## src/rtl/argon_alu_sequencer.sv

```systemverilog
// Sequences the ArgonALU bus for one requester: latch operands/opcode/flags,
// compute, read back Y and flags, then return them on a valid/ready response port.
package argon_alu_sequencer_pkg;
  typedef enum logic [3:0] {
    COM_NOP     = 4'd0,
    COM_LATCHA  = 4'd1,
    COM_LATCHB  = 4'd2,
    COM_LATCHOP = 4'd3,
    COM_LATCHF  = 4'd4,
    COM_COMPUTE = 4'd5,
    COM_OUTPUTY = 4'd6,
    COM_OUTPUTF = 4'd7
  } command_t;
endpackage

module argon_alu_sequencer
  import argon_alu_sequencer_pkg::*;
#(
  parameter int WORDSIZE = 16,
  parameter int TIMEOUT  = 8
) (
  input  logic                i_Clk,
  input  logic                i_Reset_n,
  input  logic                i_req_valid,
  output logic                o_req_ready,
  input  logic [3:0]          i_req_op,
  input  logic [WORDSIZE-1:0] i_req_a,
  input  logic [WORDSIZE-1:0] i_req_b,
  input  logic [7:0]          i_req_flags,
  input  logic                i_req_load_flags,
  output logic                o_rsp_valid,
  input  logic                i_rsp_ready,
  output logic [WORDSIZE-1:0] o_rsp_y,
  output logic [7:0]          o_rsp_flags,
  output logic                o_rsp_timeout,
  output logic                o_busy,
  output command_t            o_alu_command,
  output logic                o_alu_valid,
  output logic [WORDSIZE-1:0] o_alu_data,
  input  logic [WORDSIZE-1:0] i_alu_data,
  input  logic                i_alu_valid
);

  typedef enum logic [3:0] {
    S_IDLE, S_LDA, S_LDB, S_LDOP, S_LDF, S_COMPUTE, S_RDY, S_RDF, S_RESP
  } state_t;

  localparam logic [7:0] TMO = 8'(TIMEOUT);

  state_t              state_q, state_d;
  logic [WORDSIZE-1:0] a_q, b_q, y_q;
  logic [3:0]          op_q;
  logic [7:0]          flags_q, rflags_q, cnt_q;
  logic                lf_q, to_q;
  logic                tmo_hit;

  assign tmo_hit = (cnt_q == TMO) && !i_alu_valid;

  always_ff @(posedge i_Clk or negedge i_Reset_n) begin
    if (!i_Reset_n) state_q <= S_IDLE;
    else            state_q <= state_d;
  end

  always_comb begin
    state_d = state_q;
    case (state_q)
      S_IDLE:    if (i_req_valid) state_d = S_LDA;
      S_LDA:     state_d = S_LDB;
      S_LDB:     state_d = S_LDOP;
      S_LDOP:    state_d = lf_q ? S_LDF : S_COMPUTE;
      S_LDF:     state_d = S_COMPUTE;
      S_COMPUTE: state_d = S_RDY;
      S_RDY: begin
        if (i_alu_valid)  state_d = S_RDF;
        else if (tmo_hit) state_d = S_RESP;
      end
      S_RDF:     if (i_alu_valid || tmo_hit) state_d = S_RESP;
      S_RESP:    if (i_rsp_ready) state_d = S_IDLE;
      default:   state_d = S_IDLE;
    endcase
  end

  // Wait counter restarts on every state change, so RDY and RDF each get a full budget.
  always_ff @(posedge i_Clk or negedge i_Reset_n) begin
    if (!i_Reset_n) begin
      cnt_q <= '0;
    end else if (state_d != state_q) begin
      cnt_q <= '0;
    end else if (state_q == S_RDY || state_q == S_RDF) begin
      cnt_q <= cnt_q + 8'd1;
    end
  end

  always_ff @(posedge i_Clk or negedge i_Reset_n) begin
    if (!i_Reset_n) begin
      a_q      <= '0;
      b_q      <= '0;
      op_q     <= '0;
      flags_q  <= '0;
      lf_q     <= 1'b0;
      y_q      <= '0;
      rflags_q <= '0;
      to_q     <= 1'b0;
    end else begin
      if (state_q == S_IDLE && i_req_valid) begin
        a_q      <= i_req_a;
        b_q      <= i_req_b;
        op_q     <= i_req_op;
        flags_q  <= i_req_flags;
        lf_q     <= i_req_load_flags;
        y_q      <= '0;
        rflags_q <= '0;
        to_q     <= 1'b0;
      end
      if (state_q == S_RDY && i_alu_valid) y_q <= i_alu_data;
      if (state_q == S_RDF && i_alu_valid) rflags_q <= i_alu_data[7:0];
      if ((state_q == S_RDY || state_q == S_RDF) && tmo_hit) to_q <= 1'b1;
    end
  end

  always_comb begin
    o_alu_command = COM_NOP;
    o_alu_valid   = 1'b0;
    o_alu_data    = '0;
    case (state_q)
      S_LDA: begin
        o_alu_command = COM_LATCHA;
        o_alu_valid   = 1'b1;
        o_alu_data    = a_q;
      end
      S_LDB: begin
        o_alu_command = COM_LATCHB;
        o_alu_valid   = 1'b1;
        o_alu_data    = b_q;
      end
      S_LDOP: begin
        o_alu_command = COM_LATCHOP;
        o_alu_valid   = 1'b1;
        o_alu_data    = {{(WORDSIZE-4){1'b0}}, op_q};
      end
      S_LDF: begin
        o_alu_command = COM_LATCHF;
        o_alu_valid   = 1'b1;
        o_alu_data    = {{(WORDSIZE-8){1'b0}}, flags_q};
      end
      S_COMPUTE: o_alu_command = COM_COMPUTE;
      S_RDY:     o_alu_command = COM_OUTPUTY;
      S_RDF:     o_alu_command = COM_OUTPUTF;
      default:   o_alu_command = COM_NOP;
    endcase
  end

  assign o_req_ready   = (state_q == S_IDLE);
  assign o_busy        = (state_q != S_IDLE);
  assign o_rsp_valid   = (state_q == S_RESP);
  assign o_rsp_y       = y_q;
  assign o_rsp_flags   = rflags_q;
  assign o_rsp_timeout = to_q;

endmodule

```

## config.mk

```make
export PLATFORM = asap7
export DESIGN_NAME = argon_alu_sequencer
export DESIGN_NICKNAME = d
export VERILOG_FILES = /design/src/rtl/argon_alu_sequencer.sv
export SDC_FILE = /design/constraint.sdc
export NUM_CORES = 1
export LEC_CHECK = 0
export BUFFER_PORTS_ARGS = -buffer_cell BUFx2_ASAP7_75t_R
export CORE_ASPECT_RATIO = 0.5
export CORE_MARGIN = 1
export CORE_UTILIZATION = 40
export CORNER = TC
export DETAILED_ROUTE_END_ITERATION = 10
export HOLD_SLACK_MARGIN = 3.0
export MAX_ROUTING_LAYER = M5
export SLEW_MARGIN = 20
export SYNTH_ARGS = -nofsm -noshare
export SYNTH_HDL_FRONTEND = slang
export SYNTH_SLANG_ARGS = --single-unit
```

## constraint.sdc

```tcl
# times in ps, capacitances in fF
create_clock -name i_Clk -period 300 [get_ports i_Clk]
set_input_delay 0 -clock i_Clk [delete_from_list [all_inputs] [get_ports i_Clk]]
set_output_delay 0 -clock i_Clk [all_outputs]
set_load 0.5 [all_outputs]
```

Yosys cells after proc, flatten, opt, wreduce, memory -nomap -nowiden
Cells that the tools add are included.
W data, S select, Z words.
{"block": "word_totals", "out_inout_bits": 49, "regBits": 82, "word_cells": 54, "inputBits": 66}
{"block": "classes", "n_eq_ne": 10, "n_reduce_logical": 15, "addsub": 1, "muxes": 18}
{"cell": "$pmux W16 S4", "count": 1}
{"cell": "$pmux W4 S9", "count": 1}
{"cell": "$mux W16", "count": 2}
{"cell": "$mux W8", "count": 4}
{"cell": "$pmux W3 S7", "count": 1}
{"cell": "$mux W4", "count": 5}
{"cell": "$eq A4 B3 Y1 const B", "count": 4}
{"cell": "$add A8 B1 Y8 const B", "count": 1}
{"cell": "$eq A4 B2 Y1 const B", "count": 2}
{"cell": "$eq A8 B4 Y1 const B", "count": 1}
{"cell": "$reduce_bool A2 Y1", "count": 4}
{"cell": "$logic_and A1 B1 Y1", "count": 5}
{"cell": "$eq A4 B1 Y1 const B", "count": 1}
{"cell": "$eq A4 B4 Y1 const B", "count": 1}
{"cell": "$logic_not A4 Y1", "count": 1}
{"cell": "$mux W1", "count": 4}
{"cell": "$ne A4 B4 Y1", "count": 1}
{"cell": "$reduce_bool A4 Y1", "count": 1}
{"cell": "$reduce_or A4 Y1", "count": 1}
{"cell": "$logic_or A1 B1 Y1", "count": 2}
{"cell": "$logic_not A1 Y1", "count": 1}

Longest topological paths before layout
Gate-level depths: netlist of run 1.
{"block": "depth", "word_depth": 7, "depth_mapped": 6, "ltp_nobuf": 5}

Worst setup path before layout of run 1
No wires, ideal clock.
{"block": "synth_path", "path_kind": "register to register", "startpoint": "register cnt_q[0]", "endpoint": "register cnt_q[6]", "stages_incl_launch_ff": 6, "required_time_ps": 279.7, "synth_period_minus_slack_ps": 276.7, "setup_ps": 20.3, "path_buffers": 0, "slack_ps": 23.3, "arrival_time_ps": 256.4, "path_cell_list": "DFFASRHQNx1 OR4x1 OR5x1 XOR2x2 OA211x2 AND3x2"}
{"block": "synth_between", "elab_chain_len": 7, "word_cells_on_any_way": 12, "cone_classes": "1 x add/sub; 2 x eq/ne; 6 x mux; 3 x reduce/logical"}
{"element": "start, declared", "line_no": "53", "text": "logic [7:0] flags_q, rflags_q, cnt_q;"}
{"element": "start signal, assigned", "line_no": "90", "text": "cnt_q <= cnt_q + 8'd1;"}
{"element": "$eq A8 B4 Y1", "line_no": "57", "text": "assign tmo_hit = (cnt_q == TMO) && !i_alu_valid;"}
{"element": "$logic_and A1 B1 Y1", "line_no": "57"}
{"element": "$mux W4 / $logic_or A1 B1 Y1 (equally long branches)", "line_no": "75, 77"}
{"element": "$mux W4, on equally long branches", "line_no": "74, 77"}
{"element": "$pmux W4 S9", "line_no": "66", "text": "case (state_q)"}
{"element": "$ne A4 B4 Y1", "line_no": "87", "text": "end else if (state_d != state_q) begin"}
{"element": "$mux W8 / $reduce_bool A2 Y1 (equally long branches)"}
Several ways; a longest one is shown, not always the timed one. The select of a mux whose other input is x is not followed.
A chain may end at the register's enable or synchronous reset.

Final worst setup path of run 1
{"block": "layout_path", "startpoint": "register state_q[3]", "endpoint": "output o_alu_data[0]"}
{"block": "layout_between", "elab_chain_len": 2, "word_cells_on_any_way": 5, "cone_classes": "4 x eq/ne; 1 x mux"}
{"element": "start, declared", "line_no": "50", "text": "state_t state_q, state_d;"}
{"element": "start signal, assigned", "line_no": "61", "text": "else state_q <= state_d;"}
{"element": "$eq A4 B3 Y1, or another cell as far along", "line_no": "125", "text": "case (state_q)"}
{"element": "$pmux W16 S4 (*)", "line_no": "125"}
{"element": "end, declared", "line_no": "39", "text": "output logic [WORDSIZE-1:0] o_alu_data,"}
Every way passes the cells marked *; elsewhere a longest branch is shown, timed or not.

==> results by group, run 1 <==
Outcome
  – Status: finished clean

Global route
  – Grt total ovfl: 0
  – GR Util All Layers: 0.107
  – Vias in the first global route: 4793
  – First-pass GRT wire length: ~2.2 mm
  – Largest net degree at the start of global routing: slightly above 80

Floorplanning
  – Core area: between 100 and 150 sq um
  – FP Rows: 31
  – Initial Utilization: 0.410
  – Die height: between 10 and 15 um
  – Die ar.: ~200 sq um
  – Io pins: 115
  – Die Span X: approximately 19 um

Critical path
  – CP max stage delay: 81 ps
  – CP cell instances: BUFx6f -> NAND2x2 -> OR3x2 -> OA22x2 -> NAND2x1 -> BUFx3
  – Data arrival, critical path: around 300 ps
  – CP required: approximately 300 ps
  – RR Startpoint: state_q[1]
  – Setup crit start: state_q[3]
  – Critical path type: reg -> out
  – CP Launch Type: register
  – Worst path slowest cell: DFFASRHQNx1
  – Critical Path End Type: output port
  – Worst-path fanout max: 8

Power and ir drop
  – Sw frac: 0.350
  – Pwr Total: 1.71 mW
  – Switching power total: 599 uW
  – Pwr dens: around 18000 mW/mm^2
  – Worst IR Drop VDD: approximately 0.0056 V
  – Seq pwr share: 0.347
  – Logic gate share of total power: 0.538
  – Lkg Pwr: 70.0 nW
  – Clock network power share: 0.115
  – Cell-internal power: ~1.1 mW

Logic synthesis
  – Synthesized flop and latch total: 82
  – Synth warn: 1
  – Mapped cell area: just under 60 sq um
  – Average cell area after synthesis: 0.162 sq um
  – Async S/R FF share, synth: 1.00
  – Sequential-to-total area share from yosys stat: 0.531
  – Cells after Synth: 361
  – Yosys cell types: 34
  – Synth Flop Type: DFFASRHQNx1

Drt
  – Top Layer Used: M5
  – M4 wire length: 101 um
  – M2 WL: 538 um
  – Wire length per cell: about 1.6 um
  – Vias per cell: approximately 6.0
  – M3 Wirelength: 717 um
  – DRC: 0
  – Via count: between 5000 and 6000
  – Post-Route WL: around 1.4 mm
  – DR iter-0 viols: between 100 and 150
  – ANT nets after route: 0
  – 1st-pass router iterations: 4

Worst hold path
  – Hold Crit Start: i_alu_data[10]
  – Hold Crit Class: in -> reg

Clocking
  – Clock transition at path regs: 28 ps
  – TritonCTS Buffers: 9
  – Clock root buffer: BUFx4
  – CTS tree: built
  – Max Buffers Root-to-Sink: 2
  – Clock Latency Late Sink: roughly 64 ps
  – TritonCTS sink count: around 80
  – H-tree levels: 3

Timing
  – Worst-margin pin slew: 171 ps
  – Setup TNS: 0 ps
  – Max Slew Vio Count: 0
  – Clock Skew: ~4.3 ps
  – Worst hold margin: around 3.8 ps
  – Fin. Hold Viols: 0
  – Max Clock Freq: roughly 3300 MHz
  – Slew Limit Headroom: 0.465
  – Fin crit period: ~300 ps
  – Part of the cycle the worst path needs: 0.995
  – Final setup fails: 0
  – RSZ-0062 raised after global routing: true

Place
  – Number of port buffers: 113
  – Final Wtd Congestion: about 0.60
  – Final HPWL DP: 867 um

Layout
  – Highest-count cells in the layout ignoring fill and taps: 337 x BUFx2, 82 x DFFASRHQNx1, 82 x TIEHIx1, 50 x AO21x1, 48 x NOR2x1
  – Share of layout cells above drive strength 1: 0.565
  – Commonest non-fill, non-tap cell in the layout: BUFx2
  – Final #Nets: around 900
  – Fin util: 0.649
  – Area growth, synth to finish: 58.4%
  – Fill count: a little under 800
  – Number of diodes: 0

Flow run
  – Max-cap violations: 0
[what timing repair did]
item	4_1_cts	5_1_grt
setup endpoints to repair	16	48
resized for setup	9	23
gates cloned	1	0
pin swaps	7	12
endpoints found under the hold margin	153	142
hold buffers	130	107
setup buffers	12	1
[cell usage after synthesis (2+ instances only)]
cell type,instances,area (sq um)
XOR2x2,7,1.12
BUFx3,5,0.437
OR3x1,5,0.437
AND3x2,8,0.816
NOR2x1,48,4.20
DFFASRHQNx1,82,31.1
AND2x4,2,0.292
OA22x2,12,1.75
INVx1,30,1.31
AO22x1,24,3.15
OR4x1,6,0.612
AO21x1,50,4.37
AND4x2,2,0.233
AND2x2,3,0.262
BUFx6f,5,0.729
OR5x1,4,0.467
OA21x2,5,0.510
OAI22x1,9,1.31
BUFx2,12,0.875
OR2x2,2,0.175
NAND2x1,10,0.875
INVx2,3,0.175
OAI21x1,6,0.700
OA211x2,11,1.28
[cell families (layout without fill, tap and decap cells)]
group	count (synthesis)	count (layout)	synth area share
other cells	2	83	0.00149
flops	82	82	0.531
compound gates	119	119	0.229
buf+inv	55	428	0.0603
xor+xnor	8	8	0.0222
simple gates	95	96	0.156
[flip-flops by register name, summed over array words and instances, names as in the netlist]
signal	cells
o_rsp_y	16
cnt_q	8
o_rsp_flags	8
flags_q	8
b_q	16
lf_q	1
a_q	16
o_rsp_timeout	1
op_q	4
state_q	4
[metal layers]
metal  vias to the layer above  GRT usage
M1                        2075          -
M2                        2807      0.178
M3                         270      0.170
M4                          86     0.0249
M5                           0     0.0283
M6                           0          -
M7                           -          -
[worst paths after layout]
path                                  end  slack (ps)  cells after the start
max                         o_alu_data[0]           1                      6
min                           o_rsp_y[10]           4                      5
max reg2reg                      cnt_q[6]           6                      6
min reg2reg                o_rsp_flags[4]          68                      2
max in group asynchronous     o_rsp_y[12]         173                      7
min in group asynchronous          b_q[1]           9                      6
[worst max-delay path: cells and delay by family, from the launching register on]
kind,cells,cell delay (ps)
buffers and inverters,2,46
DFF,1,81
and+or+nand+nor,3,70
AOI/OAI and AO/OA,1,34
[layout make-up]
class                           instances  area [sq um]  area share
Sequential cell                        82          31.1       0.335
Timing Repair Buffer                  379          29.0       0.312
Multi-Input combinational cell        223          24.1       0.260
Tie cell                               83          3.63      0.0392
Tap cell                               62          1.81      0.0195
Inverter                               33          1.50      0.0162
Clock buffer                           11          1.20      0.0129
Clock inverter                          5         0.452     0.00487
[through the flow]
step                      cell area (sq um)  setup WS [ps]  cells
after floorplan                        62.1           23.3    442
after global placement                 71.8           20.6    611
after detailed placement               71.8           18.6    611
after CTS                              84.3          0.458    770
after global routing                   92.7          -5.50    878
final                                  92.7           1.43    878
[power by group through the flow]
stage	registers, mW	logic [mW]	clock network [mW]
final	0.593	0.919	0.197
after global routing	0.601	0.966	0.208
after CTS	0.593	0.842	0.200
after detailed placement	0.607	0.687	0
after global placement	0.606	0.685	0
after floorplan	0.596	0.511	0
Power figures use the tool's default switching activity.
==> inputs of run 2 (changes only) <==
--- a/config.mk
+++ b/config.mk
@@ -5,12 +5,12 @@
 export SDC_FILE = /design/constraint.sdc
 export NUM_CORES = 1
 export LEC_CHECK = 0
-export BUFFER_PORTS_ARGS = -buffer_cell BUFx2_ASAP7_75t_R
 export CORE_ASPECT_RATIO = 0.5
 export CORE_MARGIN = 1
 export CORE_UTILIZATION = 40
 export CORNER = TC
 export DETAILED_ROUTE_END_ITERATION = 10
+export DONT_BUFFER_PORTS = 1
 export HOLD_SLACK_MARGIN = 3.0
 export MAX_ROUTING_LAYER = M5
 export SLEW_MARGIN = 20
==> constraint.sdc (replaced) <==
# times in ps, capacitances in fF
create_clock -name i_Clk -period 276 [get_ports i_Clk]
set_input_delay 0 -clock i_Clk [delete_from_list [all_inputs] [get_ports i_Clk]]
set_output_delay 0 -clock i_Clk [all_outputs]
set_load 0.5 [all_outputs]
==> results by group, run 2 (same netlist as run 1, synthesis figures left out) <==
Power and ir drop
  – Worst IR Drop VDD: 0.00527 V (-5.4%)
  – Pwr dens: 19600 mW/mm^2 (+6.2%)
  – Lkg Pwr: 64.4 nW (-8.0%)

Floorplanning
  – Die ar.: 202 sq um (unchanged)
  – Io pins: 115 (unchanged)
  – Die Span X: 19.1 um (unchanged)
  – Initial Utilization: 0.410 (unchanged)
  – FP Rows: 31 (unchanged)
  – Core area: 143 sq um (unchanged)
  – Die height: 10.6 um (unchanged)

Timing
  – Worst hold margin: -15.1 ps (-18.8 ps)
  – Max Slew Vio Count: 0 (unchanged)
  – RSZ-0062 raised after global routing: true
  – Fin crit period: 295 ps
  – Final setup fails: 25 (+25)
  – Min setup slack post-route: -18.9 ps (-20.4 ps)
  – Clock Skew: 4.49 ps (+0.156 ps)
  – Max Clock Freq: roughly 3400 MHz
  – Worst-margin pin slew: 168 ps (-2.95 ps)
  – Slew Limit Headroom: 0.474 (+0.00921)
  – Part of the cycle the worst path needs: 1.07
  – Fin. Hold Viols: 42 (+42)

Layout
  – Area growth, synth to finish: 48.0%
  – Multi-input gate area: 24.2 sq um (+0.60%)
  – Number of diodes: 0 (unchanged)
  – Fin util: 0.607 (-0.0426)
  – Share of layout cells above drive strength 1: 0.514 (-0.0511)
  – Final #Nets: 781 (-11%)
  – Highest-count cells in the layout ignoring fill and taps: 238 x BUFx2, 82 x DFFASRHQNx1, 82 x TIEHIx1, 49 x AO21x1, 46 x NOR2x1
  – Fill count: 674 (-14%)
  – Commonest non-fill, non-tap cell in the layout: BUFx2
  – Total area of sequential cells: 31.1 sq um (unchanged)

Drt
  – M4 wire length: 126 um (+25%)
  – 1st-pass router iterations: 4 (unchanged)
  – Wire length per cell: 1.91 um (+17%)
  – Via count: 5017 (-4.2%)
  – M2 WL: 558 um (+3.7%)
  – Vias per cell: 6.42 (+7.5%)
  – DRC: 0 (unchanged)
  – Post-Route WL: 1.49 mm (+4.6%)
  – M3 Wirelength: 726 um (+1.3%)
  – DR iter-0 viols: 133 (+25%)
  – ANT nets after route: 0 (unchanged)

Place
  – Final Wtd Congestion: 0.594 (-1.2%)
  – Setup WS pre-CTS: -7.81 ps (-26.4 ps)
  – Number of port buffers: 0 (-100%)
  – Final HPWL DP: 841 um (-2.9%)

Critical path
  – CP Launch Type: register
  – Critical Path End Type: register
  – Reg2Reg Setup Slack: -19 ps (-25 ps)
  – R2R depth: 6 (unchanged)
  – Setup crit start: state_q[1]
  – Data arrival, critical path: 342 ps (+44 ps)
  – Worst-path fanout max: 4 (-4)
  – RR Endpoint: cnt_q[7]
  – CP required: 323 ps (+23 ps)
  – RR Startpoint: state_q[1]
  – Critical path type: reg -> reg

Clocking
  – TritonCTS sink count: 82 (unchanged)
  – Clock Latency Late Sink: 65 ps (about the same)
  – H-tree levels: 3 (unchanged)
  – CTS tree: built
  – Clock root buffer: BUFx4
  – Max Buffers Root-to-Sink: 2 (unchanged)
  – TritonCTS Buffers: 9 (unchanged)
  – Clock transition at path regs: 29 ps (about the same)

Outcome
  – Status: complete, but fails checks
  – Failing checks: negative hold slack, negative setup slack

Worst hold path
  – Hold Crit Start: i_req_a[10]
  – Hold Crit Class: in -> reg
  – Hold EP: a_q[10]
  – Hold path depth: 4 (-1)

Global route
  – Largest net degree at the start of global routing: 83 (unchanged)
  – GR Util All Layers: 0.104 (-0.00313)
  – Grt total ovfl: 0 (unchanged)
  – Vias in the first global route: 4184 (-13%)
  – First-pass GRT wire length: 2.06 mm (-5.5%)

Flow run
  – Max-cap violations: 0 (unchanged)
## run 2: cell count changes in the layout (fill, tap and decap cells not counted), moves of 2 or more
cell / previous run / this run
BUFx2: 337 / 238
NOR2x1: 48 / 46
BUFx3: 35 / 31
BUFx16f: 0 / 2
BUFx8: 0 / 3
BUFx12f: 2 / 0
NOR2x2: 1 / 3
INVx5: 0 / 3
BUFx4f: 0 / 2
## run 2: area by class of cell
cell class / instances / area share
clock buffers: 11 / 0.0123
clock inverters: 5 / 0.00555
inverters: 33 / 0.0183
multi-input cells: 223 / 0.280
flip-flops and latches: 82 / 0.359
well taps: 62 / 0.0209
tie cells: 83 / 0.0419
repair buffers: 283 / 0.262
## run 2: what timing repair did
action                                  4_1_cts  5_1_grt
setup buffers                                12        7
pin swaps                                    10       16
endpoints found under the setup margin       68       84
gates cloned                                  2        4
hold endpoints to repair                    164       68
hold buffers                                107      132
## run 2: critical path, stage by stage, from the launching register on
cell         delay (ps)
DFFASRHQNx1          68
BUFx3                26
OR4x1                45
OR5x1                52
XOR2x2               34
OA211x2              26
AND3x2               27
## run 2: where the power goes
| group | internal (mW) | switching [mW] | total (mW) |
|---|---|---|---|
| Clock | 0.0763 | 0.132 | 0.209 |
| Combinational | 0.446 | 0.396 | 0.842 |
| Sequential | 0.544 | 0.101 | 0.645 |
| Total | 1.07 | 0.629 | 1.70 |
## run 2: layer usage
layer	vias to the layer above	part of all wire	global-route usage
M1	1882	-	-
M2	2729	0.37	0.175
M3	313	0.49	0.157
M4	93	0.084	0.0313
M5	0	0.054	0.0276
M6	0	0	-
M7	-	0	-
## run 2: stage by stage
step	cells	area [sq um]	power, mW	setup TNS, ps
after floorplan	442	62.1	1.20	-0.707
after global placement	504	63.9	1.29	-30.2
after detailed placement	504	63.9	1.30	-187
after CTS	640	75.2	1.61	-102
after global routing	782	86.6	1.76	-370
final	782	86.6	1.70	-155
## run 2: worst max path at each step
stage / end / slack (ps) / depth (start not counted)
after detailed placement: cnt_q[6] / -8 / 5
after global placement: cnt_q[6] / -4 / 5
after global routing: cnt_q[3] / -22 / 7
after CTS: cnt_q[6] / -16 / 6
after floorplan: cnt_q[6] / -0.7 / 5
final: cnt_q[7] / -19 / 6
==> inputs of run 3 (changes only) <==
--- a/config.mk
+++ b/config.mk
@@ -13,6 +13,7 @@
 export DONT_BUFFER_PORTS = 1
 export HOLD_SLACK_MARGIN = 3.0
 export MAX_ROUTING_LAYER = M5
+export RECOVER_POWER = 25
 export SLEW_MARGIN = 20
 export SYNTH_ARGS = -nofsm -noshare
 export SYNTH_HDL_FRONTEND = slang
==> results by group, run 3 (same netlist as run 1, synthesis figures left out) <==
Layout
  – Number of diodes: 0 (unchanged)
  – Share of layout cells above drive strength 1: 0.514 (unchanged)
  – Fill count: 678 (+0.59%)
  – Multi-input gate area: 24.2 sq um (unchanged)
  – Final #Nets: 781 (unchanged)
  – Total area of sequential cells: 31.1 sq um (unchanged)
  – Area growth, synth to finish: 47.7%
  – Commonest non-fill, non-tap cell in the layout: BUFx2
  – Highest-count cells in the layout ignoring fill and taps: 239 x BUFx2, 82 x DFFASRHQNx1, 82 x TIEHIx1, 49 x AO21x1, 46 x NOR2x1
  – Post-route insts no fill: 782 (unchanged)

Timing
  – Fin crit period: 295 ps (unchanged)
  – Min setup slack post-route: -18.9 ps (unchanged)
  – Worst hold margin: -15.1 ps (unchanged)
  – Max Slew Vio Count: 83 (+83)
  – Setup TNS: -154 ps (+0.203 ps)
  – Worst-margin pin slew: 388 ps (+220 ps)
  – Max Clock Freq: 3390 MHz (unchanged)
  – RSZ-0062 raised after global routing: true
  – Slew Limit Headroom: -0.212 (-0.686)
  – Fin. Hold Viols: 42 (unchanged)
  – Final setup fails: 25 (unchanged)
  – Clock Skew: 4.49 ps (unchanged)
  – Part of the cycle the worst path needs: 1.07 (unchanged)

Place
  – Final HPWL DP: 841 um (unchanged)
  – Setup WS pre-CTS: -7.81 ps (unchanged)
  – Final Wtd Congestion: 0.594 (unchanged)
  – Number of port buffers: 0 (unchanged)
  – Placed Instances: 504 (unchanged)

Critical path
  – Worst path slowest cell: DFFASRHQNx1
  – Worst-path fanout max: 4 (unchanged)
  – Critical path buffers and inverters: 1 (unchanged)
  – Critical path type: reg -> reg
  – R2R depth: 6 (unchanged)
  – CP Launch Type: register
  – CP cell instances: BUFx3 -> OR4x1 -> OR5x1 -> XOR2x2 -> OA211x2 -> AND3x2
  – Crit path depth: 6 (unchanged)
  – CP delay by family, top: simple AND/OR/NAND/NOR gates
  – Critical Path End Type: register
  – Data arrival, critical path: 342 ps (about the same)
  – CP required: 323 ps (about the same)
  – CP max stage delay: 68 ps (about the same)

Floorplanning
  – Die Span X: 19.1 um (unchanged)
  – Die height: 10.6 um (unchanged)
  – FP Rows: 31 (unchanged)
  – Core area: 143 sq um (unchanged)
  – Die ar.: 202 sq um (unchanged)
  – Io pins: 115 (unchanged)
  – Initial Utilization: 0.410 (unchanged)

Clocking
  – Clock Latency Late Sink: 65 ps (about the same)
  – Max Buffers Root-to-Sink: 2 (unchanged)
  – TritonCTS sink count: 82 (unchanged)
  – H-tree levels: 3 (unchanged)
  – Clock transition at path regs: 29 ps (about the same)
  – TritonCTS Buffers: 9 (unchanged)
  – Clock root buffer: BUFx4
  – CTS tree: built

Power and ir drop
  – Worst IR Drop VDD: 0.00527 V (about the same)
  – Pwr dens: 19600 mW/mm^2 (+0.19%)
  – Lkg Pwr: 64.1 nW (-0.45%)
  – Pwr Total: 1.70 mW (about the same)

Drt
  – 1st-pass router iterations: 4 (unchanged)
  – Via count: 5018 (+0.020%)
  – Post-Route WL: 1.49 mm (+0.13%)
  – M3 Wirelength: 727 um (+0.14%)
  – M4 wire length: 127 um (+0.79%)
  – DRC: 0 (unchanged)
  – ANT nets after route: 0 (unchanged)
  – Vias per cell: 6.42 (about the same)
  – Wire length per cell: 1.91 um (+0.13%)
  – M2 WL: 558 um (unchanged)
  – DR iter-0 viols: 134 (+0.75%)

Worst hold path
  – Hold Crit Class: in -> reg
  – Hold path depth: 4 (unchanged)

Outcome
  – Status: complete, but fails checks
  – Failing checks: negative hold slack, max-slew violations, negative setup slack

Global route
  – Largest net degree at the start of global routing: 83 (unchanged)
  – First-pass GRT wire length: 2.06 mm (unchanged)
  – Grt total ovfl: 0 (unchanged)
  – GR Util All Layers: 0.104 (unchanged)
  – Vias in the first global route: 4184 (unchanged)

Flow run
  – Max-cap violations: 0 (unchanged)
## run 3: cell types whose count changed in the layout (fill, tap and decap cells not counted)
cell   before  now
BUFx4       9   10
BUFx8       3    1
BUFx2     238  239
## run 3: per-layer routing
| layer | global-route usage | up-vias | share of wire |
|---|---|---|---|
| M7 | - | - | 0 |
| M6 | - | 0 | 0 |
| M5 | 0.0276 | 0 | 0.054 |
| M4 | 0.0313 | 93 | 0.085 |
| M3 | 0.157 | 313 | 0.49 |
| M2 | 0.175 | 2730 | 0.37 |
| M1 | - | 1882 | - |
## run 3: final cells by class
type	instances	area share
sequential	82	0.359
multi-input combinational	223	0.280
timing repair buffer	283	0.261
tie	83	0.0420
tap	62	0.0209
inverter	33	0.0184
clock buffer	11	0.0123
clock inverter	5	0.00556
## run 3: what timing repair did
item	CTS	global route
setup buffers	12	7
pin swaps	10	16
cloned	2	4
setup endpoints to repair	68	84
hold buffers	107	132
hold endpoints to repair	164	68
## run 3: path summary, 6_finish.rpt
kind	start	to	slack, ps
max	state_q[1]	cnt_q[7]	-19
min	i_req_a[10]	a_q[10]	-15
max reg2reg	state_q[1]	cnt_q[7]	-19
min reg2reg	o_rsp_y[10]	o_rsp_y[10]	68
max in group asynchronous	i_Reset_n	cnt_q[3]	114
min in group asynchronous	i_Reset_n	a_q[4]	70
## run 3: per-stage QoR
step	utilization	instance area, sq um
6_report	0.605	86.5
5_1_grt	0.605	86.5
4_1_cts	0.527	75.2
3_5_place_dp	0.448	63.9
3_3_place_gp	0.448	63.9
2_1_floorplan	-	62.1
## run 3: worst reg2reg max path: stages (launching register included)
cell and delay [ps]:
DFFASRHQNx1 68, BUFx3 26, OR4x1 45, OR5x1 52
XOR2x2 34, OA211x2 26, AND3x2 27
## run 3: report_power, final
group          switching [mW]  leakage, nW  internal, mW
Clock                   0.132         1.80        0.0763
Sequential              0.101         13.5         0.544
Combinational           0.396         48.9         0.446
Total                   0.629         64.1          1.07
